[src/rtl/svc_uart_pkg.sv]
// Shared UART definitions: receiver state encoding, frame width and baud divisor helper.
// Pure declarations, no logic; imported by the receiver and the transmitter.
package svc_uart_pkg;

    localparam int UART_DATA_BITS = 8;

    typedef enum logic [1:0] {
        IDLE,
        START,
        DATA,
        STOP
    } uart_rx_state_t;

    function automatic int uart_clks_per_bit(input int clock_freq, input int baud_rate);
        return clock_freq / baud_rate;
    endfunction

endpackage

[src/rtl/svc_sync_fifo.sv]
// Synchronous FIFO, DEPTH (power of two) entries of WIDTH bits, valid/ready on both sides.
// Latency: push-to-m_valid 1 cycle. Backpressure: s_ready low only when full and not popping.
module svc_sync_fifo #(
    parameter int WIDTH = 8,
    parameter int DEPTH = 16
) (
    input  logic             clk,
    input  logic             rst,
    input  logic             s_valid,
    output logic             s_ready,
    input  logic [WIDTH-1:0] s_data,
    output logic             m_valid,
    input  logic             m_ready,
    output logic [WIDTH-1:0] m_data
);

    localparam int AW = $clog2(DEPTH);

    logic [WIDTH-1:0] mem_q [DEPTH];
    logic [WIDTH-1:0] mem_d [DEPTH];
    logic [AW:0]      wr_ptr_q, wr_ptr_d;
    logic [AW:0]      rd_ptr_q, rd_ptr_d;
    logic             full, push, pop;

    // Extra pointer MSB distinguishes full from empty when the indices match.
    assign full    = (wr_ptr_q[AW] != rd_ptr_q[AW]) && (wr_ptr_q[AW-1:0] == rd_ptr_q[AW-1:0]);
    assign m_valid = (wr_ptr_q != rd_ptr_q);
    assign s_ready = !full || m_ready;
    assign pop     = m_valid && m_ready;
    assign push    = s_valid && s_ready;
    assign m_data  = mem_q[rd_ptr_q[AW-1:0]];

    always_comb begin
        mem_d    = mem_q;
        wr_ptr_d = wr_ptr_q + {{AW{1'b0}}, push};
        rd_ptr_d = rd_ptr_q + {{AW{1'b0}}, pop};
        if (push) begin
            mem_d[wr_ptr_q[AW-1:0]] = s_data;
        end
    end

    always_ff @(posedge clk) begin
        if (rst) begin
            mem_q    <= '{default: '0};
            wr_ptr_q <= '0;
            rd_ptr_q <= '0;
        end else begin
            mem_q    <= mem_d;
            wr_ptr_q <= wr_ptr_d;
            rd_ptr_q <= rd_ptr_d;
        end
    end

endmodule

[src/rtl/svc_uart_rx.sv]
// UART 8N1 receiver with start-glitch filter, framing/overrun pulses; buffer is a FIFO under SVC_UART_RX_FIFO_EN, else one holding register.
// Latency: 3 cycles line-to-detect, byte pushed on stop-bit sample, m_valid 1 cycle later. Backpressure: full buffer drops the byte and pulses overrun.
module svc_uart_rx
    import svc_uart_pkg::*;
#(
    parameter int CLOCK_FREQ = 100_000_000,
    parameter int BAUD_RATE  = 115_200,
    parameter int FIFO_DEPTH = 16
) (
    input  logic       clk,
    input  logic       rst,
    input  logic       urx,
    output logic       m_valid,
    output logic [7:0] m_data,
    input  logic       m_ready,
    output logic       frame_err,
    output logic       overrun
);

    localparam int CPB   = uart_clks_per_bit(CLOCK_FREQ, BAUD_RATE);
    localparam int HALF  = CPB / 2;
    localparam int CNT_W = $clog2(CPB);
    localparam int BIT_W = $clog2(UART_DATA_BITS);

    localparam logic [CNT_W-1:0] CNT_HALF = CNT_W'(HALF - 1);
    localparam logic [CNT_W-1:0] CNT_LAST = CNT_W'(CPB - 1);
    localparam logic [BIT_W-1:0] BIT_LAST = BIT_W'(UART_DATA_BITS - 1);

    uart_rx_state_t            state_q, state_d;
    logic                      sync1_q, sync1_d;
    logic                      sync2_q, sync2_d;
    logic                      prev_q, prev_d;
    logic [CNT_W-1:0]          cnt_q, cnt_d;
    logic [BIT_W-1:0]          bit_idx_q, bit_idx_d;
    logic [UART_DATA_BITS-1:0] shift_q, shift_d;
    logic                      frame_err_q, frame_err_d;
    logic                      overrun_q, overrun_d;
    logic                      push, push_rdy;

    always_comb begin
        sync1_d     = urx;
        sync2_d     = sync1_q;
        prev_d      = sync2_q;
        state_d     = state_q;
        cnt_d       = cnt_q + CNT_W'(1);
        bit_idx_d   = bit_idx_q;
        shift_d     = shift_q;
        frame_err_d = 1'b0;
        push        = 1'b0;
        unique case (state_q)
            IDLE: begin
                cnt_d = cnt_q;
                if (prev_q && !sync2_q) begin
                    state_d = START;
                    cnt_d   = '0;
                end
            end
            START: begin
                // A start bit that is high again at mid-bit is a glitch.
                if (cnt_q == CNT_HALF) begin
                    cnt_d     = '0;
                    bit_idx_d = '0;
                    state_d   = sync2_q ? IDLE : DATA;
                end
            end
            DATA: begin
                if (cnt_q == CNT_LAST) begin
                    cnt_d     = '0;
                    shift_d   = {sync2_q, shift_q[UART_DATA_BITS-1:1]};
                    bit_idx_d = bit_idx_q + BIT_W'(1);
                    if (bit_idx_q == BIT_LAST) begin
                        state_d = STOP;
                    end
                end
            end
            STOP: begin
                if (cnt_q == CNT_LAST) begin
                    cnt_d       = '0;
                    state_d     = IDLE;
                    push        = sync2_q;
                    frame_err_d = !sync2_q;
                end
            end
            default: state_d = IDLE;
        endcase
        overrun_d = push && !push_rdy;
    end

    always_ff @(posedge clk) begin
        if (rst) begin
            sync1_q     <= 1'b1;
            sync2_q     <= 1'b1;
            prev_q      <= 1'b1;
            state_q     <= IDLE;
            cnt_q       <= '0;
            bit_idx_q   <= '0;
            shift_q     <= '0;
            frame_err_q <= 1'b0;
            overrun_q   <= 1'b0;
        end else begin
            sync1_q     <= sync1_d;
            sync2_q     <= sync2_d;
            prev_q      <= prev_d;
            state_q     <= state_d;
            cnt_q       <= cnt_d;
            bit_idx_q   <= bit_idx_d;
            shift_q     <= shift_d;
            frame_err_q <= frame_err_d;
            overrun_q   <= overrun_d;
        end
    end

    assign frame_err = frame_err_q;
    assign overrun   = overrun_q;

`ifdef SVC_UART_RX_FIFO_EN
    svc_sync_fifo #(
        .WIDTH(UART_DATA_BITS),
        .DEPTH(FIFO_DEPTH)
    ) u_fifo (
        .clk    (clk),
        .rst    (rst),
        .s_valid(push),
        .s_ready(push_rdy),
        .s_data (shift_q),
        .m_valid(m_valid),
        .m_ready(m_ready),
        .m_data (m_data)
    );
`else
    logic                      hold_vld_q, hold_vld_d;
    logic [UART_DATA_BITS-1:0] hold_dat_q, hold_dat_d;
    logic                      unused_fifo_depth;

    assign unused_fifo_depth = |FIFO_DEPTH;
    // A pop in the same cycle frees the slot for the incoming byte.
    assign push_rdy = !hold_vld_q || m_ready;

    always_comb begin
        hold_vld_d = hold_vld_q && !m_ready;
        hold_dat_d = hold_dat_q;
        if (push && push_rdy) begin
            hold_vld_d = 1'b1;
            hold_dat_d = shift_q;
        end
    end

    always_ff @(posedge clk) begin
        if (rst) begin
            hold_vld_q <= 1'b0;
            hold_dat_q <= '0;
        end else begin
            hold_vld_q <= hold_vld_d;
            hold_dat_q <= hold_dat_d;
        end
    end

    assign m_valid = hold_vld_q;
    assign m_data  = hold_dat_q;
`endif

endmodule

[config.mk]
export PLATFORM = ihp-sg13g2
export DESIGN_NAME = svc_uart_rx
export DESIGN_NICKNAME = d
export VERILOG_FILES = /design/src/rtl/svc_uart_pkg.sv /design/src/rtl/svc_sync_fifo.sv /design/src/rtl/svc_uart_rx.sv
export SDC_FILE = /design/constraint.sdc
export NUM_CORES = 1
export LEC_CHECK = 0
export BUFFER_PORTS_ARGS = -buffer_cell sg13g2_buf_2
export CAP_MARGIN = 10
export CORE_MARGIN = 20
export CORE_UTILIZATION = 55
export DETAILED_ROUTE_END_ITERATION = 6
export PLACE_DENSITY = 0.73
export SLEW_MARGIN = 10
export SYNTH_ARGS = -nofsm -noshare
export SYNTH_HDL_FRONTEND = slang
export SYNTH_SLANG_ARGS = --single-unit
[constraint.sdc]
create_clock -name clk -period 1.3 [get_ports clk]
set_input_delay 0.26 -clock clk [delete_from_list [all_inputs] [get_ports clk]]
set_output_delay 0.26 -clock clk [all_outputs]
set_load 0.05 [all_outputs]
==> reports/results.ini, run 1 <==
[run_status]
status = finished clean

[cells_and_area]
diodes = 0
n_fill_cell = 305
finalNonFillerCells = 280
drive_gt1_share_pct = 10.71
ff_latch_area_sq_um = 1813
fin_nets = 283
area_delta_synth_final_pct = 15.90
multi_input_area_sq_um = 1533

[global_route]
grt_max_degree = 9
grtUsageTotal_pct = 6.176
antenna_found_initial = 0
grt_pass1_vias = 1750
grt_pass1_wl_microns = 9748
gr-total-overflow = 0

[worst_setup_path]
cp-end-kind = flop
cp_max_fo = 8
start_kind = flop
rr_worst_depth = 5
r2r_slack_ps = 110
crit_required_ps = 1400
path_class = reg -> reg
r2r_end = m_data[2]$_SDFFE_PP0P_
regToRegStartpoint = cnt_q[0]$_SDFFE_PP0P_
arrival_ps = 1300

[power]
peakVddDrop_mv = 5.709
fin_total_pwr_mw = 2.191
powerDensity_nw_per_um2 = 536.2
p_leak_nw = 136.9

[synth]
ys_seq_area_share_pct = 51.42
synth.most_common_cell = dfrbpq_1
netlist_instances = 213
yosys-top-cells-count = 37 x dfrbpq_1, 28 x a21oi_1, 25 x o21ai_1
synth_top_area_share_pct = 51.42
yosys-top-cells-area = dfrbpq_1 51%, a21oi_1 7.2%, o21ai_1 6.4%, nand3_1 6.2%, nand2_1 2.1%
yosys_warnings = 1
ys_types = 29
yosys.area.top_type = dfrbpq_1
syn_area_per_cell_sq_um = 16.55
ys_ff_latch = 37
syn-cell-area_sq_um = 3525
ys.flop_type = dfrbpq_1

[sta]
final.period_utilization_pct = 91.76
fin_hold_ws_ps = 194.9
slew_headroom_pct = 89.15
finalHoldViolations = 0
slew_violations = 0
rsz0062_at_grt = false
fin_skew_ps = 5.092
worstMarginPinSlew_ps = 272.1
min_period_ps = 1193
setup_tns_ps = 0
drv_fanout = 0
finalSetupViolCount = 0
worst_slack_ps = 107.1
timing.fmax_ghz = 0.8383

[routing]
routed_via_density = 5.982
wl_per_cell_microns = 20.81
drtPass1Iterations = 4
ant_nets = 0
wl_metal3_microns = 2943
vias = 1675
drt_iter0_drc = 50
wirelength_microns = 5827
routedLengthmetal2_microns = 2823
wl_metal4_microns = 60
route.detailed.drc = 0

[die]
row_count = 20
ios = 15
die-area_sq_um = 14410
tapCellCount = 0
dieHeight_microns = 120.1
start_util_pct = 58.52
core_area_sq_um = 6024
dieWidth_microns = 120.1

[clock_network]
cts_tree = built
clock_latency_ps = 230
path_clk_slew_ps = 40
postCtsSetupBuffers = 0
cts_buffer_depth = 2
cts.sinks = 37
ctsHoldBuffers = 0
cts_made_buffers = 9
cts_resized = 0
cts_max_level = 3
cts_root_buffer = buf_4

[min_path]
hold_path.class = in -> reg
hold_depth = 2
min_from = urx
whs_endpoint = sync1_q$_SDFF_PP1_

[run]
maxCapViolCount = 0

[place]
hpwlAfterDp_microns = 4326
dp.cells = 268
pre_cts_ws_ps = 141.6
gp_congestion = 0.4693
port_buffers = 14

-- layout make-up --
cell class	count	share of cell area (%)
Clock buffer	9	3.197
Clock inverter	3	0.3996
Inverter	6	0.7993
Multi-Input combinational cell	155	37.52
Sequential cell	37	44.36
Tie cell	37	6.572
Timing Repair Buffer	33	7.149
-- kinds of logic after synthesis --
| family | after synthesis | share of synthesized area (%) |
|---|---|---|
| and+or+nand+nor | 88 | 24.29 |
| AOI/OAI and AO/OA | 62 | 17.03 |
| DFF | 37 | 51.42 |
| buffers and inverters | 20 | 4.889 |
| xor gates and xnor gates | 4 | 1.647 |
| muxes | 1 | 0.5147 |
| other | 1 | 0.2059 |
-- layer usage --
layer,share of wire (%),track usage [%],vias to the layer above
Metal5,0,0,-
Metal4,1.0,0,0
Metal3,51,10.54,20
Metal2,48,14.66,759
Metal1,-,-,896
-- critical path, cell delays in order (launching register included) --
cell and delay, ps:
dfrbpq_1 230, nand2_1 150, or3_1 260, buf_1 190
o21ai_1 160, a21oi_1 80
-- flip-flops by register name, summed over array words and instances, names as in the netlist --
name       flops
m_data         8
cnt_q         10
shift_q        8
prev_d         1
sync1_q        1
prev_q         1
state_q        2
overrun        1
m_valid        1
frame_err      1
bit_idx_q      3
-- stage by stage --
stage / utilization, % / instance area [sq um]
after floorplan: - / 3787
after global routing: 67.83 / 4086
after global placement: 65.39 / 3939
after CTS: 67.83 / 4086
after detailed placement: 65.39 / 3939
final: 67.83 / 4086
-- worst max-delay path by stage --
stage | endpoint | startpoint | depth (start not counted) | slack [ps]
after CTS | m_data[2]$_SDFFE_PP0P_ | cnt_q[1]$_SDFFE_PP0P_ | 5 | 130
after floorplan | state_q[0]$_SDFFE_PP0P_ | cnt_q[4]$_SDFFE_PP0P_ | 6 | 300
after global placement | m_data[2]$_SDFFE_PP0P_ | cnt_q[1]$_SDFFE_PP0P_ | 5 | 160
final | m_data[2]$_SDFFE_PP0P_ | cnt_q[0]$_SDFFE_PP0P_ | 5 | 110
after detailed placement | m_data[2]$_SDFFE_PP0P_ | cnt_q[1]$_SDFFE_PP0P_ | 5 | 140
after global routing | m_data[7]$_SDFFE_PP0P_ | cnt_q[1]$_SDFFE_PP0P_ | 5 | 30
-- cell usage in the layout, fill, tap and decap left out, types with 7 or more instances in the layout --
cell,n
tiehi,37
o21ai_1,25
a21oi_1,28
inv_1,9
nand3_1,24
nor2_1,9
buf_2,16
buf_1,15
buf_4,10
nand2_1,10
or2_1,7
dfrbpq_1,37
-- power by group --
group          internal (mW)  total (mW)  switching [mW]
Combinational         0.0316      0.0989          0.0673
Clock                  0.260       0.521           0.261
Sequential              1.55        1.57          0.0166
Power figures use the tool's default switching activity.
==> run 2: changes to the inputs <==
Settings changed: GPL_TIMING_DRIVEN from default to 0, SETUP_SLACK_MARGIN from default to 0.5, SLEW_MARGIN 10 to default.
==> run 2 against run 1 <==
  * Clock skew grew 3.3 ps
  * Critical endpoint is now overrun$_SDFF_PP0_
  * Global-route usage rose by 0.80 points
  * Worst setup slack got worse by 86 ps
  * Critical path type unchanged
  * Die area did not move
  * Wire length rose by 23%
  * Clock-buffer cell count is 4 higher
  * Maximum frequency fell by 6.7%
  * Sequential share of layout area is 6.9 points lower
==> reports/results.ini, run 2 (synthesized netlist as in run 1, its figures left out) <==
[power]
seqPwrFrac_pct = 69.3
peakVddDrop_mv = 2.632
powerDensity_nw_per_um2 = 460.6
p_leak_nw = 113.6
pwr-share-clk_pct = 25.3
comb_power_share_pct = 5.5
switching_share_pct = 16.42
switchingPower_uw = 372.0
p_int_mw = 1.893
fin_total_pwr_mw = 2.265

[cells_and_area]
fin_nets = 312
fin_util_pct = 81.63
n_fill_cell = 220
final_cell_mix = 37 x tiehi, 29 x buf_1, 26 x a21oi_1
diodes = 0
drive_gt1_share_pct = 24.92
largest_reg_flops = 10
largest-register = cnt_q
area_delta_synth_final_pct = 39.47
layout_commonest_cell = tiehi
finalNonFillerCells = 313
final_cell_area_sq_um = 4917

[routing]
routedLengthmetal2_microns = 3645
drtPass1Iterations = 4
routed_via_density = 5.971
wl_metal4_microns = 352
wl_per_cell_microns = 22.93
vias = 1869
wirelength_microns = 7178
route.detailed.drc = 0
ant_nets = 0
wl_metal3_microns = 3162
drt_iter0_drc = 122

[worst_setup_path]
path_class = reg -> reg
start_kind = flop
regToRegStartpoint = cnt_q[4]$_SDFFE_PP0P_
rr_worst_depth = 10
cp_top_family = buffers and inverters
crit_required_ps = 1380
cpMostUsedCell = buf_16
path_buf_inv = 6
cp_max_fo = 8
path_cells = buf_8 > buf_16 > nand3b_1 > buf_1 > nor3_2 > buf_8 > buf_16 > buf_16 > nand3_1 > nor3_1
r2r_slack_ps = 20
arrival_ps = 1360
cp-end-kind = flop
crit_path_top_delay_cell = dfrbpq_2
crit_path_max_incr_delay_ps = 190
r2r_end = overrun$_SDFF_PP0_

[global_route]
gr-total-overflow = 0
grt_pass1_wl_microns = 11090
antenna_found_initial = 0
grtUsageTotal_pct = 6.979
grt_max_degree = 9
grt_pass1_vias = 1865

[clock_network]
clock_latency_ps = 220
path_clk_slew_ps = 40
cts_made_buffers = 9
cts_tree = built
cts_root_buffer = buf_4
cts_max_level = 3
cts_buffer_depth = 2
cts.sinks = 37

[sta]
worstMarginPinSlew_ps = 249.2
finalHoldViolations = 0
min_period_ps = 1279
final.period_utilization_pct = 98.35
slew_headroom_pct = 90.06
rsz0062_at_grt = true
timing.fmax_ghz = 0.7821
finalSetupViolCount = 0
drv_fanout = 0
setup_tns_ps = 0
fin_skew_ps = 8.415
worst_slack_ps = 21.47
slew_violations = 0
fin_hold_ws_ps = 203.7

[min_path]
hold_path.class = in -> reg
hold_depth = 2
min_from = urx
whs_endpoint = sync1_q$_SDFF_PP1_

[die]
row_count = 20
dieHeight_microns = 120.1
ios = 15
start_util_pct = 58.52
die-area_sq_um = 14410
dieWidth_microns = 120.1
core_area_sq_um = 6024
tapCellCount = 0

[place]
hpwlAfterDp_microns = 4697
dp.cells = 274
place_area_sq_um = 4066
gp_congestion = 0.4660
pre_cts_ws_ps = -141.3
port_buffers = 14

[run_status]
status = finished clean

[run]
maxCapViolCount = 0

-- run 2: area by class of cell --
class / instances / area [sq um] / area share (%)
Clock buffer: 13 / 159.7 / 3.247
Timing Repair Buffer: 48 / 772.9 / 15.72
Inverter: 6 / 34.47 / 0.7011
Multi-Input combinational cell: 155 / 1595 / 32.44
Tie cell: 37 / 268.5 / 5.461
Sequential cell: 37 / 1840 / 37.42
Buffer: 14 / 230.4 / 4.686
Clock inverter: 3 / 16.33 / 0.3321
-- run 2: how the worst max path moves through the flow --
stage | from | endpoint | slack, ps | depth (start not counted)
final | cnt_q[4]$_SDFFE_PP0P_ | overrun$_SDFF_PP0_ | 20 | 10
after detailed placement | cnt_q[4]$_SDFFE_PP0P_ | overrun$_SDFF_PP0_ | -140 | 8
after CTS | cnt_q[4]$_SDFFE_PP0P_ | state_q[0]$_SDFFE_PP0P_ | 110 | 8
after global routing | cnt_q[4]$_SDFFE_PP0P_ | bit_idx_q[0]$_SDFFE_PP0P_ | -90 | 8
after floorplan | cnt_q[4]$_SDFFE_PP0P_ | overrun$_SDFF_PP0_ | 330 | 6
after global placement | cnt_q[0]$_SDFFE_PP0P_ | m_data[0]$_SDFFE_PP0P_ | 170 | 5
-- run 2: timing repair --
action                                  4_1_cts  5_1_grt
hold buffers                                  0        0
gates resized for setup                      59       17
pin swaps                                    23        8
endpoints found under the setup margin       44       45
setup buffers                                 7       16
gates cloned                                  0        0
-- run 2: metal layers --
layer	vias to the layer above	part of all wire, %	track usage [%]
Metal1	959	-	-
Metal2	832	51	17.72
Metal3	74	44	11.04
Metal4	4	4.9	0
Metal5	-	0.25	0
-- run 2: worst reg2reg max path: cells and delay by family (launching register included) --
family / cells / stage delay [ps]
flip-flops: 1 / 190
AND/OR/NAND/NOR: 4 / 450
buffers and inverters: 6 / 500
-- run 2: power by group through the flow --
stage	registers (mW)	clock network, mW	logic [mW]
finish	1.57	0.572	0.124
global route	1.57	0.642	0.137
CTS	1.57	0.580	0.116
detailed placement	1.59	0	0.110
global placement	1.59	0	0.104
floorplan	1.58	0	0.0839
==> run 3: changes to the inputs <==
--- a/config.mk
+++ b/config.mk
@@ -7,9 +7,8 @@
 export LEC_CHECK = 0
-export BUFFER_PORTS_ARGS = -buffer_cell sg13g2_buf_2
 export CAP_MARGIN = 10
-export CORE_MARGIN = 20
 export CORE_UTILIZATION = 55
 export DETAILED_ROUTE_END_ITERATION = 6
+export DONT_BUFFER_PORTS = 1
 export GPL_TIMING_DRIVEN = 0
-export PLACE_DENSITY = 0.73
+export PLACE_DENSITY = 0.7
 export SETUP_SLACK_MARGIN = 0.5
==> constraint.sdc (replaced) <==
create_clock -name clk -period 1.3 [get_ports clk]
set_input_delay 0.13 -clock clk [delete_from_list [all_inputs] [get_ports clk]]
set_output_delay 0.13 -clock clk [all_outputs]
set_load 0.05 [all_outputs]
==> run 3 against run 2 <==
  * Flip-flop and latch count unchanged
  * Utilization down 4.6 points
  * Critical path depth down 1
  * Via count down 1.8%
  * Clock-buffer cell count down 1
  * Highest routed layer unchanged
==> reports/results.ini, run 3 (synthesized netlist as in run 1, its figures left out) <==
[run_status]
status = finished clean

[clock_network]
path_clk_slew_ps = 50
cts_root_buffer = buf_4
cts_tree = built
clock_latency_ps = 230
cts_max_level = 3
cts_made_buffers = 9
cts_buffer_depth = 2
cts.sinks = 37

[routing]
vias = 1835
wirelength_microns = 6915
routedLengthmetal2_microns = 3408
routed_via_density = 6.199
drt_iter0_drc = 197
top_layer_used = Metal5
drtPass1Iterations = 4
ant_nets = 0
wl_per_cell_microns = 23.36
wl_metal3_microns = 3120
route.detailed.drc = 0
wl_metal4_microns = 358

[cells_and_area]
area_delta_synth_final_pct = 31.65
n_fill_cell = 233
drive_gt1_share_pct = 18.92
largest_reg_flops = 10
final_cell_area_sq_um = 4641
fin_util_pct = 77.05
ff_latch_area_sq_um = 1822
fin_nets = 296
diodes = 0
largest-register = cnt_q
final_cell_mix = 37 x tiehi, 32 x dfrbpq_1, 26 x a21oi_1
layout_commonest_cell = tiehi
multi_input_area_sq_um = 1602

[worst_setup_path]
cp_top_family = buffers and inverters
path_buf_inv = 5
path_cells = buf_8 > buf_16 > buf_2 > buf_8 > nand3b_1 > buf_4 > or4_1 > a221oi_1 > or4_1
start_kind = flop
cp-end-kind = flop
cp_max_fo = 3
path_class = reg -> reg
crit_path_max_incr_delay_ps = 200
crit_required_ps = 1420
arrival_ps = 1340
crit_path_top_delay_cell = dfrbpq_2

[global_route]
grt_max_degree = 9
antenna_found_initial = 0
grtUsageTotal_pct = 7.808
grt_pass1_vias = 1752
gr-total-overflow = 0
grt_pass1_wl_microns = 11160

[sta]
rsz0062_at_grt = true
fin_hold_ws_ps = 101.9
slew_headroom_pct = 89.58
finalHoldViolations = 0
min_period_ps = 1217
drv_fanout = 0
finalSetupViolCount = 0
worst_slack_ps = 83.38
timing.fmax_ghz = 0.8219
fin_skew_ps = 12.61
worstMarginPinSlew_ps = 261.3
final.period_utilization_pct = 93.59
slew_violations = 0

[place]
pre_cts_ws_ps = -158.8
place_area_sq_um = 3939
gp_congestion = 0.4546
port_buffers = 0
hpwlAfterDp_microns = 4864

[power]
peakVddDrop_mv = 4.712
p_leak_nw = 122.1
fin_total_pwr_mw = 2.251
powerDensity_nw_per_um2 = 484.9

[die]
die-area_sq_um = 13240
dieHeight_microns = 115.1
tapCellCount = 0
start_util_pct = 58.52
dieWidth_microns = 115.1
row_count = 20
core_area_sq_um = 6024
ios = 15

[min_path]
hold_path.class = in -> reg

[run]
maxCapViolCount = 0

## run 3: final timing paths
path	from	to	slack, ps	cells past startpoint
setup / recovery	cnt_q[4]$_SDFFE_PP0P_	state_q[0]$_SDFFE_PP0P_	80	9
hold / removal	m_ready	overrun$_SDFF_PP0_	100	2
setup reg to reg	cnt_q[4]$_SDFFE_PP0P_	state_q[0]$_SDFFE_PP0P_	80	9
hold reg to reg	sync1_q$_SDFF_PP1_	prev_d$_SDFF_PP1_	300	1
## run 3: per-layer routing
metal   GRT usage (%)  up-vias
Metal4         0.4031        6
Metal2          18.83      815
Metal5              0        -
Metal1              -      933
Metal3          12.74       81
## run 3: worst register-to-register path, stage by stage (launching register included)
cell	delay, ps
dfrbpq_2	200
buf_8	80
buf_16	60
buf_2	70
buf_8	70
nand3b_1	80
buf_4	100
or4_1	190
a221oi_1	160
or4_1	100
## run 3: what timing repair did
item,4_1_cts,5_1_grt
pin swaps,26,14
hold buffers,0,1
hold endpoints to repair,0,1
gates resized for setup,35,13
setup buffers,14,6
setup endpoints to repair,34,34
## run 3: area by class of cell
| type | count | area share (%) |
|---|---|---|
| flip-flops and latches | 37 | 39.25 |
| multi-input cells | 155 | 34.52 |
| repair buffers | 32 | 11.65 |
| tie cells | 37 | 5.786 |
| plain buffers | 14 | 4.378 |
| clock buffers | 12 | 3.284 |
| inverters | 6 | 0.7819 |
| clock inverters | 3 | 0.3518 |
## run 3: through the flow
stage | setup TNS [ps] | instances
finish | 0 | 296
global route | -15.76 | 296
CTS | 0 | 289
detailed placement | -1471 | 260
global placement | 0 | 249
floorplan | 0 | 249
## run 3: where the power goes
group	internal [mW]	switching (mW)	total, mW
combinational	0.0454	0.0852	0.131
sequential	1.55	0.0115	1.57
clock	0.286	0.267	0.554
total	1.89	0.364	2.25
